===== config.mk =====
export PLATFORM = ihp-sg13g2
export DESIGN_NAME = c16_muldiv
export DESIGN_NICKNAME = d
export VERILOG_FILES = /design/src/rtl/c16_pkg.sv /design/src/rtl/c16_muldiv.sv
export SDC_FILE = /design/constraint.sdc
export NUM_CORES = 1
export LEC_CHECK = 0
export BUFFER_PORTS_ARGS = -buffer_cell sg13g2_buf_2
export CORE_AREA = 22 22 187 190
export CTS_BUF_LIST = sg13g2_buf_4 sg13g2_buf_8
export CTS_CLUSTER_SIZE = 8
export DETAILED_ROUTE_END_ITERATION = 12
export DIE_AREA = 0 0 209 212
export GPL_TIMING_DRIVEN = 0
export PLACE_DENSITY = 0.71
export SLEW_MARGIN = 20
export SYNTH_ARGS = -nofsm -noshare
export SYNTH_HDL_FRONTEND = slang
export SYNTH_SLANG_ARGS = --single-unit

===== constraint.sdc =====
create_clock -name clk -period 2.4 [get_ports clk]
set_input_delay 0.24 -clock clk [delete_from_list [all_inputs] [get_ports clk]]
set_output_delay 0.24 -clock clk [all_outputs]
set_load 0.01 [all_outputs]

===== src/rtl/c16_pkg.sv =====
// Shared definitions for the c16 multiply/divide unit: op encodings, the
// sequencer state type and the supported operand-width range.
package c16_pkg;

  localparam int WIDTH_MIN = 4;
  localparam int WIDTH_MAX = 64;

  localparam logic [1:0] MUL_LO = 2'd0;
  localparam logic [1:0] MUL_HI = 2'd1;
  localparam logic [1:0] DIV    = 2'd2;
  localparam logic [1:0] REM    = 2'd3;

  typedef enum logic [1:0] {
    IDLE = 2'd0,
    PREP = 2'd1,
    ITER = 2'd2,
    FIX  = 2'd3
  } state_e;

endpackage


===== src/rtl/c16_muldiv.sv =====
// Iterative radix-2 multiply/divide unit with signed/unsigned operands.
// Define C16_MULDIV_DIV_EN to build the divider; otherwise DIV/REM return 0 quickly.
//
// state | meaning
// IDLE  | waiting for start; operands latched on start
// PREP  | form operand magnitudes and result sign, load counter
// ITER  | one shift-add or shift-subtract step per cycle, WIDTH steps
// FIX   | sign-correct, select result, pulse done
module c16_muldiv
  import c16_pkg::*;
#(
  parameter int WIDTH = 16
) (
  input  logic             clk,
  input  logic             resetn,
  input  logic             start,
  input  logic [1:0]       op,
  input  logic             sgn,
  input  logic [WIDTH-1:0] a,
  input  logic [WIDTH-1:0] b,
  output logic             busy,
  output logic             done,
  output logic [WIDTH-1:0] result,
  output logic             div_zero
);

  localparam int CW = $clog2(WIDTH);

  generate
    if (WIDTH < WIDTH_MIN || WIDTH > WIDTH_MAX) begin : g_bad_width
      $error("c16_muldiv: WIDTH outside supported range");
    end
  endgenerate

  state_e             state_q, state_d;
  logic [1:0]         op_q, op_d;
  logic               sgn_q, sgn_d, neg_q, neg_d;
  logic               busy_q, busy_d, done_q, done_d, dz_q, dz_d;
  logic [WIDTH-1:0]   a_q, a_d, b_q, b_d, m_q, m_d, result_q, result_d;
  logic [2*WIDTH-1:0] acc_q, acc_d;
  logic [CW-1:0]      cnt_q, cnt_d;

  logic               is_div;
  logic [WIDTH-1:0]   a_mag, b_mag;
  logic [WIDTH:0]     mul_sum;
  logic [2*WIDTH-1:0] prod;

  assign is_div  = op_q[1];
  // -MIN wraps to MIN, which read unsigned is exactly the 2^(WIDTH-1) magnitude
  assign a_mag   = (sgn_q && a_q[WIDTH-1]) ? -a_q : a_q;
  assign b_mag   = (sgn_q && b_q[WIDTH-1]) ? -b_q : b_q;
  assign mul_sum = {1'b0, acc_q[2*WIDTH-1:WIDTH]} + {1'b0, m_q};
  assign prod    = neg_q ? -acc_q : acc_q;

`ifdef C16_MULDIV_DIV_EN
  logic [WIDTH:0]   rem_sh;
  logic [WIDTH-1:0] rem_diff, div_mag, div_res;
  logic             rem_ge;

  // acc holds {partial remainder, dividend/quotient}; the difference fits WIDTH bits when rem_ge
  assign rem_sh   = acc_q[2*WIDTH-1:WIDTH-1];
  assign rem_ge   = (rem_sh >= {1'b0, m_q});
  assign rem_diff = rem_sh[WIDTH-1:0] - m_q;
  assign div_mag  = op_q[0] ? acc_q[2*WIDTH-1:WIDTH] : acc_q[WIDTH-1:0];
  assign div_res  = neg_q ? -div_mag : div_mag;
`endif

  always_comb begin
    state_d  = state_q;
    op_d     = op_q;
    sgn_d    = sgn_q;
    neg_d    = neg_q;
    a_d      = a_q;
    b_d      = b_q;
    m_d      = m_q;
    acc_d    = acc_q;
    cnt_d    = cnt_q;
    busy_d   = busy_q;
    dz_d     = dz_q;
    result_d = result_q;
    done_d   = 1'b0;
    case (state_q)
      IDLE: begin
        if (start) begin
          op_d    = op;
          sgn_d   = sgn;
          a_d     = a;
          b_d     = b;
          dz_d    = 1'b0;
          busy_d  = 1'b1;
          state_d = PREP;
        end
      end
      PREP: begin
        cnt_d = CW'(WIDTH - 1);
        neg_d = sgn_q & ((op_q == REM) ? a_q[WIDTH-1] : (a_q[WIDTH-1] ^ b_q[WIDTH-1]));
        if (is_div) begin
`ifdef C16_MULDIV_DIV_EN
          acc_d   = {{WIDTH{1'b0}}, a_mag};
          m_d     = b_mag;
          state_d = (b_q == '0) ? FIX : ITER;
`else
          state_d = FIX;
`endif
        end else begin
          acc_d   = {{WIDTH{1'b0}}, b_mag};
          m_d     = a_mag;
          state_d = ITER;
        end
      end
      ITER: begin
`ifdef C16_MULDIV_DIV_EN
        if (is_div) begin
          acc_d = {(rem_ge ? rem_diff : rem_sh[WIDTH-1:0]), acc_q[WIDTH-2:0], rem_ge};
        end else begin
          acc_d = acc_q[0] ? {mul_sum, acc_q[WIDTH-1:1]} : {1'b0, acc_q[2*WIDTH-1:1]};
        end
`else
        acc_d = acc_q[0] ? {mul_sum, acc_q[WIDTH-1:1]} : {1'b0, acc_q[2*WIDTH-1:1]};
`endif
        if (cnt_q == '0) begin
          state_d = FIX;
        end else begin
          cnt_d = cnt_q - CW'(1);
        end
      end
      FIX: begin
        busy_d  = 1'b0;
        done_d  = 1'b1;
        state_d = IDLE;
        if (!is_div) begin
          result_d = op_q[0] ? prod[2*WIDTH-1:WIDTH] : prod[WIDTH-1:0];
        end else begin
`ifdef C16_MULDIV_DIV_EN
          if (b_q == '0) begin
            result_d = op_q[0] ? a_q : '1;
            dz_d     = 1'b1;
          end else begin
            result_d = div_res;
          end
`else
          result_d = '0;
`endif
        end
      end
      default: state_d = IDLE;
    endcase
  end

  always_ff @(posedge clk or negedge resetn) begin
    if (!resetn) begin
      state_q  <= IDLE;
      op_q     <= 2'd0;
      sgn_q    <= 1'b0;
      neg_q    <= 1'b0;
      a_q      <= '0;
      b_q      <= '0;
      m_q      <= '0;
      acc_q    <= '0;
      cnt_q    <= '0;
      busy_q   <= 1'b0;
      done_q   <= 1'b0;
      dz_q     <= 1'b0;
      result_q <= '0;
    end else begin
      state_q  <= state_d;
      op_q     <= op_d;
      sgn_q    <= sgn_d;
      neg_q    <= neg_d;
      a_q      <= a_d;
      b_q      <= b_d;
      m_q      <= m_d;
      acc_q    <= acc_d;
      cnt_q    <= cnt_d;
      busy_q   <= busy_d;
      done_q   <= done_d;
      dz_q     <= dz_d;
      result_q <= result_d;
    end
  end

  assign busy     = busy_q;
  assign done     = done_q;
  assign result   = result_q;
  assign div_zero = dz_q;

endmodule

==> After elaboration in Yosys (flattened, before gate mapping) <==
Index checks and enable logic that the tools add are counted.
{ "classes": {"muxes": 18, "reduce_logical": 12, "addsub": 5, "div": 0, "n_eq_ne": 8, "bitwise_logic": 3, "mul": 0, "magnitude_cmp": 0, "shift": 0} }
{ "op_table": {"columns": ["operator", "n"], "rows": [
  ["2-to-1 mux 32 bit", 3],
  ["2-to-1 mux 16 bit", 4],
  ["case mux 32 bit (2 select lines)", 1],
  ["negation 16 bit", 2],
  ["negation 32 bit", 1],
  ["adder 16 x 16 -> 17 bit", 1],
  ["AND reduction 2 bit", 6],
  ["!= test 2 bit (second input constant)", 4],
  ["case mux 2 bit (4 select lines)", 1],
  ["case mux 4 bit (2 select lines)", 1],
  ["equality test 2 bit (second input constant)", 3],
  ["logical NOT 4 bit", 1],
  ["2-to-1 mux 1 bit", 4],
  ["2-to-1 mux 2 bit", 2],
  ["2-to-1 mux 4 bit", 1],
  ["nonzero test 2 bit", 2],
  ["subtractor 4 x 1 -> 4 bit (second input constant)", 1],
  ["equality test 2 x 1 -> 1 bit (second input constant)", 1],
  ["logical AND 1 bit", 2],
  ["logical NOT 2 bit", 1],
  ["case mux 1 bit (2 select lines)", 1],
  ["AND 1 bit", 1],
  ["inverter 1 bit", 1],
  ["bitwise XOR 1 bit", 1]
]} }
{ "word_totals": {"regBits": 108, "ram_bits": 0, "romBits": 0, "latchBits": 0, "out_inout_bits": 19, "in_bits": 38, "n_memories": 0} }

==> Depth between registers and ports, before layout <==
Gate-level depths: netlist (run 1).
{ "logic_depth": {"word_depth": 4, "depth_mapped": 12} }

==> Worst setup path after synthesis (run 1) <==
OpenSTA, ideal clock, no wires.
{ "synth_timing": {"kind": "register -> register", "from": "register acc_q[2]", "to": "register result_q[15], in the netlist result[15]", "arrival_ps": 1800, "slack_ps": 469, "required_ps": 2270, "setup_ps": 130, "path_buffers": 2, "synth_period_minus_slack_ps": 1931, "path_stages_with_launch": 13, "cell_sequence": "dfrbpq_1 -> buf_8 -> or4_1 -> nor4_2 -> nand4_1 -> or4_1 -> buf_4 -> nor4_2 -> nand3_1 -> o21ai_1 -> xnor2_1 -> a21oi_1 -> o21ai_1"} }
{ "synth_via": {"elab_chain_len": 4} }
{ "synth_rtl": {"columns": ["item", "line_no", "source"], "rows": [
  ["start: declaration", "c16_muldiv.sv:40", "logic [2*WIDTH-1:0] acc_q, acc_d;"],
  ["start signal: assignment", "c16_muldiv.sv:159", "acc_q <= '0;"],
  ["start signal: assignment", "c16_muldiv.sv:173", "acc_q <= acc_d;"],
  ["negation 32 bit", "c16_muldiv.sv:53", "assign prod = neg_q ? -acc_q : acc_q;"],
  ["2-to-1 mux 32 bit", "c16_muldiv.sv:53", null],
  ["2-to-1 mux 16 bit", "c16_muldiv.sv:132", "result_d = op_q[0] ? prod[2*WIDTH-1:WIDTH] : prod[WIDTH-1:0];"],
  ["2-to-1 mux 16 bit", "c16_muldiv.sv:131", "if (!is_div) begin"],
  ["end signal: assignment", "c16_muldiv.sv:178", "result_q <= result_d;"],
  ["end: declaration", "c16_muldiv.sv:39", "logic [WIDTH-1:0] a_q, a_d, b_q, b_d, m_q, m_d, result_q, result_d;"]
]} }
Every way passes these cells.
A chain may end at the register's enable or synchronous reset.

==> Final worst setup path (run 1) <==
Ends and elaborated chain as after synthesis.

==> results of run 1 <==
==> repair_timing <==
action / CTS / global route
setup endpoints to repair: 0 / 2
setup buffers: 0 / 4
endpoints found under the hold margin: 0 / 0
==> layout make-up <==
cell class                 count  area [sq um]
buffer                        72           562
inverter                      28           152
timing repair buffer         120           973
multi-input combinational    592          6000
clock buffer                  17           401
fill                        1641         14000
sequential                   108          5290
tie                            1          7.26
clock inverter                 4          21.8
==> layer usage <==
metal / wire length (um) / part of all wire (%) / track usage (%) / vias up
Metal1: - / - / - / 3059
Metal2: 12000 / 50 / 17.7 / 2664
Metal3: 11000 / 46 / 11.9 / 168
Metal4: 1020 / 4.2 / 0.0600 / 0
Metal5: 0 / 0 / 0 / -
==> state kept, by name, indices dropped and copies added, names as in the netlist <==
register,count
acc_q,32
a_q,16
b_q,16
m_q,16
result,16
cnt_q,4
op_q,2
state_q,2
busy,1
done,1
neg_q,1
sgn_q,1
==> where the power goes <==
part	internal (mW)	switching [mW]
registers	3.53	0.395
clock network	0.522	0.424
logic	1.40	1.87
==> cells in the mapped netlist, types with 10 or more instances <==
cell type    n
xor2_1      30
buf_1       67
and2_1      16
a22oi_1     14
mux2_1      33
nand4_1     10
nand2b_1    13
dfrbpq_1   108
o21ai_1    111
nor3_1      21
nand2_1    110
a21oi_1     44
nand3_1     34
nor2_1      55
xnor2_1     49
inv_1       28
==> how the worst max path moves through the flow <==
stage / end / from / depth (start not counted) / slack (ns)
finish: result[15] / acc_q[2] / 13 / 0.21
global placement: result[15] / acc_q[2] / 12 / 0.23
detailed placement: result[15] / acc_q[2] / 12 / 0.18
global route: result[15] / acc_q[2] / 13 / 0.02
floorplan: result[15] / acc_q[2] / 12 / 0.47
CTS: result[15] / acc_q[2] / 12 / 0.14
==> logic make-up (layout without fill, tap and decap cells) <==
group	after synthesis	in the layout	synth area share, %
compound gates	180	180	14.2
xor+xnor	79	79	9.55
buf+inv	100	241	5.95
flops	108	108	44.1
mux	33	33	4.99
other cells	1	1	0.0604
simple gates	300	300	21.2
==> worst max-delay path: stages (launching register included) <==
cell and delay, ns:
dfrbpq_1 0.18, buf_8 0.08, or4_1 0.23, nor4_2 0.22
nand4_1 0.20, or4_1 0.23, buf_4 0.09, nor4_2 0.13
buf_2 0.13, nand3_1 0.14, o21ai_1 0.13, xnor2_1 0.12
a21oi_1 0.09, o21ai_1 0.09
==> placed cells by master (no fill, tap or decap), types with 33 or more instances in the layout <==
cell type | Yosys | layout
xnor2_1 | 49 | 49
o21ai_1 | 111 | 111
nand3_1 | 34 | 34
buf_2 | 1 | 57
mux2_1 | 33 | 33
nand2_1 | 110 | 110
buf_1 | 67 | 131
dfrbpq_1 | 108 | 108
nor2_1 | 55 | 55
a21oi_1 | 44 | 44
==> through the flow <==
step	std cells	power, mW	util [%]
floorplan	801	6.20	-
global placement	856	6.99	45.7
detailed placement	917	7.20	47.3
CTS	938	8.16	48.8
global route	942	8.66	49.0
finish	942	8.14	49.0
==> reports/results.ini, run 1 <==
[min_path]
hp-class = in -> reg
hp-start = b[15]
hold_end = b_q[15]
holdPathStages = 3

[die]
die_x_um = 209
die-area_sq_um = 44300
rows = 44
start_util_pct = 43.9
taps = 0
die_y_um = 212
fp.coreArea_sq_um = 27400
pin_count = 57

[synth]
synthTopCellsByArea = dfrbpq_1 (44%), o21ai_1 (8.4%), nand2_1 (6.6%)
synth.top_cell.area_share_pct = 44.1
syn_avg_cell_area_sq_um = 15.0
synth.distinct_cells = 31
seq_area_frac_synth_pct = 44.1
ys_warn_count = 1
synth_area_sq_um = 12000
synth_fp_nets = 839
synthFlopType = dfrbpq_1
synth_cells = 801
synth-seq-cells = 108
yosysTopAreaCell = dfrbpq_1

[sta]
hold_viol = 0
rsz0062_at_grt = false
drv_fanout = 1
fin_crit_sh_pct = 91.4
slew_violations = 0
fmax_mhz = 456
max_slew_margin_pct = 87.8
fin_crit_ns = 2.19
setup_violations = 0
finalHoldWorstSlack_ns = 0.166
clock_skew_ns = 0.00491
worst_pin_slew_ns = 0.306
final.setup.worst_slack_ns = 0.205
tns_ns = 0

[cts]
cts_root_buf = buf_8
insertion_delay_ns = 0.23
ctsHoldBuffers = 0
clk_pin_slew_worst_paths_ns = 0.03
cts_tree = done
cts_made_buffers = 17
cts_resized = 0
cts_num_sinks = 108
clockBufferDepth = 2
htree_levels = 4

[critical_path]
arrival_ns = 2.30
critPathKind = reg -> reg
endpoint_kind = flip-flop
r2r_start = acc_q[2]
cp-start-kind = flip-flop
timing.rr.end = result[15]
cp.required_ns = 2.50
r2r_cells = 13
crit_fanout = 6
reg2reg_slack_ns = 0.21

[routing]
wl_mm = 24.1
wire_per_inst_um = 25.6
drt-pass1-iter-count = 4
ant_nets = 0
drc = 0
viasPerCell = 6.25
drt_iter0_drc = 351
num_vias = 5891

[placement]
dpl_cell_area_sq_um = 13000
finalWeightedCongestion = 0.514
dp_hpwl_mm = 19.5
io_buffers = 55
post-place-ws_ns = 0.178

[outcome]
status = finished with violations
violations = max-fanout violations

[power]
power_density_nw_per_um2 = 607
vdd_drop_max_v = 0.0142
p_leak_nw = 934

[final_layout]
syn_to_final_growth_pct = 11.6
drive_gt1_share_pct = 8.49
diodes = 0
final_nets = 978
finalInstanceArea_sq_um = 13400

[global_routing]
grt_overflow = 0
grt_pass1_wl_mm = 37.9
grt_max_degree = 17
grt_pass1_vias = 5843
antenna_found_initial = 0
grtUsageTotal_pct = 7.27

[run]
cap_viol_max_count = 0

No activity file was read; power rests on OpenSTA's default activity.
==> run 2: changes to the inputs <==
--- a/config.mk
+++ b/config.mk
@@ -13,6 +13,7 @@
 export DIE_AREA = 0 0 209 212
 export GPL_TIMING_DRIVEN = 0
 export PLACE_DENSITY = 0.71
+export SETUP_SLACK_MARGIN = 0.3
 export SLEW_MARGIN = 20
 export SYNTH_ARGS = -nofsm -noshare
 export SYNTH_HDL_FRONTEND = slang
==> run 2 against run 1 <==
Against the previous run:
- the run still ends with max-fanout violations unresolved
- global-route usage barely moved
- via count up 1.3%
- critical path depth unchanged
- maximum frequency grew 8.5%
- highest routed layer is now Metal5
- sequential cell count unchanged
- cell count is 1.1% higher
- non-clock buffer count grew 10
- clock power barely moved
- first-iteration DRC count grew 2.6%
- sequential power barely moved
- worst hold slack is essentially flat
==> reports/results.ini, run 2 (synthesis gave the netlist of run 1 again) <==
[placement]
dp_hpwl_mm = 19.5
finalWeightedCongestion = 0.514
io_buffers = 55

[power]
vdd_drop_max_v = 0.0180
clkPwrFrac_pct = 11.6
power_density_nw_per_um2 = 605
p_leak_nw = 928
switchingPower_mw = 2.71
seqPwrFrac_pct = 48.0
swShare_pct = 33.1
comb_power_share_pct = 40.5
internal_power_mw = 5.47

[routing]
wl_mm = 24.4
drc = 0
drt-pass1-iter-count = 5
wire_per_inst_um = 25.6
ant_nets = 0
drt_iter0_drc = 360
viasPerCell = 6.27
num_vias = 5967

[global_routing]
grt_pass1_wl_mm = 38.2
grt_max_degree = 17
grtUsageTotal_pct = 7.31
antenna_found_initial = 0
grt_pass1_vias = 5875
grt_overflow = 0

[critical_path]
path_depth = 13
timing.rr.end = result[12]
worstPathCellList = buf_4 > or4_1 > nor4_2 > nand4_1 > or4_1 > buf_4 > nor4_2 > buf_1 > nand2_1 > o21ai_1 > xnor2_1 > a21oi_1 > o21ai_1
reg2reg_slack_ns = 0.38
cp.required_ns = 2.50
critPathKind = reg -> reg
r2r_start = acc_q[1]
endpoint_kind = flip-flop
arrival_ns = 2.13
cp-start-kind = flip-flop
cpPeakStageDelay_ns = 0.23
slowest_stage = or4_1
r2r_cells = 13
crit_fanout = 7
worstPathBufferInverterCount = 3
critical-path-top-delay-family = simple AND/OR/NAND/NOR gates

[outcome]
violations = max-fanout violations
status = finished with violations

[final_layout]
diodes = 0
largest_reg_flops = 32
fin_util_pct = 49.3
layout_common_cells = buf_1 (139), o21ai_1 (111), nand2_1 (110)
syn_to_final_growth_pct = 12.5
final_nets = 988
mostFrequentLayoutCell = buf_1
drive_gt1_share_pct = 9.03
regMostFlops = acc_q
fill_cells = 1640

[sta]
rsz0062_at_grt = true
drv_fanout = 1
hold_viol = 0
slew_violations = 0
tns_ns = 0
fmax_mhz = 494
max_slew_margin_pct = 88.1
setup_violations = 0
fin_crit_sh_pct = 84.3
fin_crit_ns = 2.02
worst_pin_slew_ns = 0.298
clock_skew_ns = 0.00559

[die]
die_x_um = 209
taps = 0
rows = 44
die_y_um = 212
pin_count = 57
die-area_sq_um = 44300
fp.coreArea_sq_um = 27400
start_util_pct = 43.9

[cts]
htree_levels = 4
ctsHoldBuffers = 0
cts_num_sinks = 108
clk_pin_slew_worst_paths_ns = 0.03
clockBufferDepth = 2
cts_tree = done
cts_root_buf = buf_8
cts_made_buffers = 17
insertion_delay_ns = 0.23

[min_path]
hold_end = b_q[15]
hp-class = in -> reg
hp-start = b[15]
holdPathStages = 3

[run]
cap_viol_max_count = 0

-- run 2: cell count changes in the layout (fill, tap and decap cells not counted), sizes merged --
cell / change
buf: +10
-- run 2: cell type report --
cell class                 instances  area [sq um]  area share (%)
multi-input combinational        592          6020            44.6
inverter                          28           152            1.13
sequential                       108          5290            39.2
clock inverter                     4          21.8           0.161
tie                                1          7.26          0.0537
clock buffer                      17           401            2.97
timing repair buffer             130          1050            7.79
buffer                            72           564            4.18
-- run 2: through the flow --
stage / setup WS [ns] / cells / hold slack, ns / power, mW / area (sq um)
global placement: 0.227 / 856 / 0.272 / 6.99 / 12500
finish: 0.378 / 952 / 0.167 / 8.18 / 13500
detailed placement: 0.178 / 917 / 0.276 / 7.20 / 13000
floorplan: 0.469 / 801 / 0.281 / 6.20 / 12000
CTS: 0.315 / 945 / 0.149 / 8.16 / 13400
global route: 0.214 / 952 / 0.145 / 8.70 / 13500
-- run 2: how the worst max path moves through the flow --
stage | startpoint | end | slack [ns]
6_report | acc_q[1] | result[12] | 0.38
5_1_grt | acc_q[1] | result[15] | 0.21
4_1_cts | acc_q[21] | acc_q[31] | 0.32
3_5_place_dp | acc_q[2] | result[15] | 0.18
3_3_place_gp | acc_q[2] | result[15] | 0.23
2_1_floorplan | acc_q[2] | result[15] | 0.47
-- run 2: layer usage --
layer   vias to the layer above  routed length (um)  GRT usage [%]
Metal3                      186               11100           12.0
Metal4                        2                1130         0.0600
Metal2                     2703               12100           17.9
Metal1                     3076                   -              -
Metal5                        -                  23              0
-- run 2: power by group through the flow --
stage | logic (mW) | clock network [mW] | registers [mW]
floorplan | 2.36 | 0 | 3.85
global placement | 3.05 | 0 | 3.94
detailed placement | 3.25 | 0 | 3.96
CTS | 3.27 | 0.964 | 3.93
global route | 3.67 | 1.02 | 4.00
finish | 3.31 | 0.946 | 3.92
-- run 2: timing repair --
| item | in CTS | in global routing |
|---|---|---|
| hold endpoints to repair | 0 | 0 |
| endpoints found under the setup margin | 9 | 14 |
| setup buffers | 7 | 7 |
| gates resized for setup | 0 | 8 |
| pin swaps | 4 | 13 |
-- run 2: tightest hold or removal path: stages --
cell	delay [ns]
buf_2	0.06
nand2_1	0.03
o21ai_1	0.04
==> run 3: changes to the inputs <==
--- a/config.mk
+++ b/config.mk
@@ -5,12 +5,13 @@
 export SDC_FILE = /design/constraint.sdc
 export NUM_CORES = 1
 export LEC_CHECK = 0
+export ABC_AREA = 1
 export BUFFER_PORTS_ARGS = -buffer_cell sg13g2_buf_2
-export CORE_AREA = 22 22 187 190
+export CORE_AREA = 22 22 185 188
 export CTS_BUF_LIST = sg13g2_buf_4 sg13g2_buf_8
 export CTS_CLUSTER_SIZE = 8
 export DETAILED_ROUTE_END_ITERATION = 12
-export DIE_AREA = 0 0 209 212
+export DIE_AREA = 0 0 207 210
 export GPL_TIMING_DRIVEN = 0
 export PLACE_DENSITY = 0.71
 export SETUP_SLACK_MARGIN = 0.3
==> constraint.sdc (replaced) <==
create_clock -name clk -period 1.88 [get_ports clk]
set_input_delay 0.188 -clock clk [delete_from_list [all_inputs] [get_ports clk]]
set_output_delay 0.188 -clock clk [all_outputs]
set_load 0.01 [all_outputs]
==> run 3 against run 2 <==
Against the previous run:
- the run ends with max-fanout violations, negative setup slack unresolved
- worst hold slack got worse by 0.044 ns
- power rose by 50%
- cell count is 30% higher
- critical path depth up 20
- sequential cell count stayed put
- via count grew 24%
- largest power group is now combinational cells
- critical endpoint is now result[4]
- synthesized cell count is 7.5% higher
- register-to-register slack worse by 1.2 ns
- core utilization rose by 9.7 points
==> reports/results.ini, run 3 <==
[sta]
hold_viol = 0
fmax_mhz = 370
tns_ns = -6.13
clock_skew_ns = 0.00526
max_slew_margin_pct = 85.0
drv_fanout = 1
rsz0062_at_grt = true
fin_crit_sh_pct = 144
slew_violations = 0
final.setup.worst_slack_ns = -0.821
setup_violations = 21
fin_crit_ns = 2.70
worst_pin_slew_ns = 0.375

[routing]
drc = 0
wire_per_inst_um = 25.5
route.metal3.wl_mm = 13.1
wl_metal4_mm = 3.13
wl_mm = 31.6
drt-pass1-iter-count = 5
drt_iter0_drc = 548
wl_metal2_mm = 15.3
ant_nets = 0
viasPerCell = 5.97
num_vias = 7394

[final_layout]
mostFrequentLayoutCell = buf_1
largest_reg_flops = 32
fin_util_pct = 59.0
drive_gt1_share_pct = 21.1
stdcell_count = 1239
layout_common_cells = buf_1 (242), o21ai_1 (115), buf_2 (114)
finalInstanceArea_sq_um = 15600
syn_to_final_growth_pct = 33.2
diodes = 0
regMostFlops = acc_q
final_nets = 1265

[synth]
synth.top_cell.area_share_pct = 45.2
synth_area_sq_um = 11700
ys_warn_count = 1
seq_area_frac_synth_pct = 45.2
syn_avg_cell_area_sq_um = 13.6
yosysTopAreaCell = dfrbpq_1
synth_fp_nets = 899
synth.distinct_cells = 29
synth-seq-cells = 108
yosysMostFrequentCell = nand2_1
synthTopCellsByArea = dfrbpq_1 (45%), o21ai_1 (8.9%), a21oi_1 (8.4%)
synth_commonest_cells = nand2_1 (133), o21ai_1 (115), inv_1 (113)
synth_cells = 861
synthFlopType = dfrbpq_1

[cts]
cts_tree = done
cts_root_buf = buf_8
cts_num_sinks = 108
htree_levels = 4
ctsHoldBuffers = 0
cts_made_buffers = 17
clockBufferDepth = 2
insertion_delay_ns = 0.24
clk_pin_slew_worst_paths_ns = 0.04

[critical_path]
cp_common_cell = buf_1
cpPeakStageDelay_ns = 0.20
r2r_start = acc_q[0]
endpoint_kind = flip-flop
slowest_stage = dfrbpq_2
arrival_ns = 2.81
critPathKind = reg -> reg
reg2reg_slack_ns = -0.82
cp.required_ns = 1.99
cp-start-kind = flip-flop
timing.rr.end = result[4]
r2r_cells = 33
crit_fanout = 2

[die]
die_y_um = 210
fp.coreArea_sq_um = 26400
die_x_um = 207
start_util_pct = 44.3
taps = 0
die-area_sq_um = 43500
rows = 43
pin_count = 57

[global_routing]
grt_max_degree = 17
antenna_found_initial = 0
grt_overflow = 0
grt_pass1_vias = 6992
grt_pass1_wl_mm = 46.7
grtUsageTotal_pct = 9.28

[min_path]
hold_end = b_q[1]
holdPathStages = 3
hp-start = b[1]
hp-class = in -> reg

[outcome]
violations = max-fanout violations, negative setup slack
status = finished with violations

[placement]
post-place-cells = 968
dp_hpwl_mm = 19.7
io_buffers = 55
dpl_cell_area_sq_um = 12600
finalWeightedCongestion = 0.508

[run]
cap_viol_max_count = 0

[power]
p_leak_nw = 781
vdd_drop_max_v = 0.0134
power_density_nw_per_um2 = 786

==> run 3: kinds of logic after synthesis <==
kind of cell / count (synthesis) / synth area share, %
other: 1 / 0.0619
AOI/OAI and AO/OA: 229 / 17.8
muxes: 12 / 1.86
xor gates and xnor gates: 22 / 2.73
buffers and inverters: 156 / 8.83
DFF: 108 / 45.2
and+or+nand+nor: 333 / 23.5
==> run 3: routing by layer <==
| metal | global-route usage (%) | part of all wire [%] | vias to the layer above |
|---|---|---|---|
| Metal1 | - | - | 3647 |
| Metal2 | 22.7 | 48 | 3302 |
| Metal3 | 14.2 | 41 | 438 |
| Metal4 | 1.22 | 9.9 | 7 |
| Metal5 | 0 | 0.16 | - |
==> run 3: metrics by stage <==
step | power, mW | hold slack, ns | setup slack [ns]
global placement | 9.33 | 0.284 | -0.607
finish | 12.3 | 0.123 | -0.821
floorplan | 8.21 | 0.271 | -0.211
global route | 13.1 | 0.105 | -0.952
detailed placement | 9.58 | 0.287 | -0.684
CTS | 11.5 | 0.105 | -0.424
==> run 3: where the power goes <==
group          internal [mW]  switching [mW]
logic                   2.47            3.29
registers               4.62           0.596
clock network          0.683           0.602
==> run 3: cell type report <==
cell class              count  area (sq um)
plain buffers              39           383
clock buffers              17           401
clock inverters            14          76.2
fillers                  1401         10800
inverters                 117           688
multi-input cells         596          5660
flip-flops and latches    108          5300
tie cells                   1          7.26
repair buffers            347          3080
==> run 3: how the worst max path moves through the flow <==
stage                        start          to  slack (ns)
after floorplan           acc_q[0]  result[15]       -0.21
after global placement    acc_q[0]  result[15]       -0.61
after detailed placement  acc_q[0]  result[15]       -0.68
after CTS                 acc_q[0]   result[4]       -0.42
after global routing      acc_q[0]   result[4]       -0.95
final                     acc_q[0]   result[4]       -0.82
==> run 3: what timing repair did <==
action | CTS | global route
setup endpoints to repair | 41 | 52
gates resized for setup | 48 | 122
setup buffers | 220 | 20
pin swaps | 34 | 52
==> run 3: worst max-delay path, delay by kind of cell (launching register included) <==
kind | cells | cell delay, ns
buffers and inverters | 26 | 1.88
and+or+nand+nor | 5 | 0.37
DFF | 1 | 0.20
AOI/OAI and AO/OA | 2 | 0.14
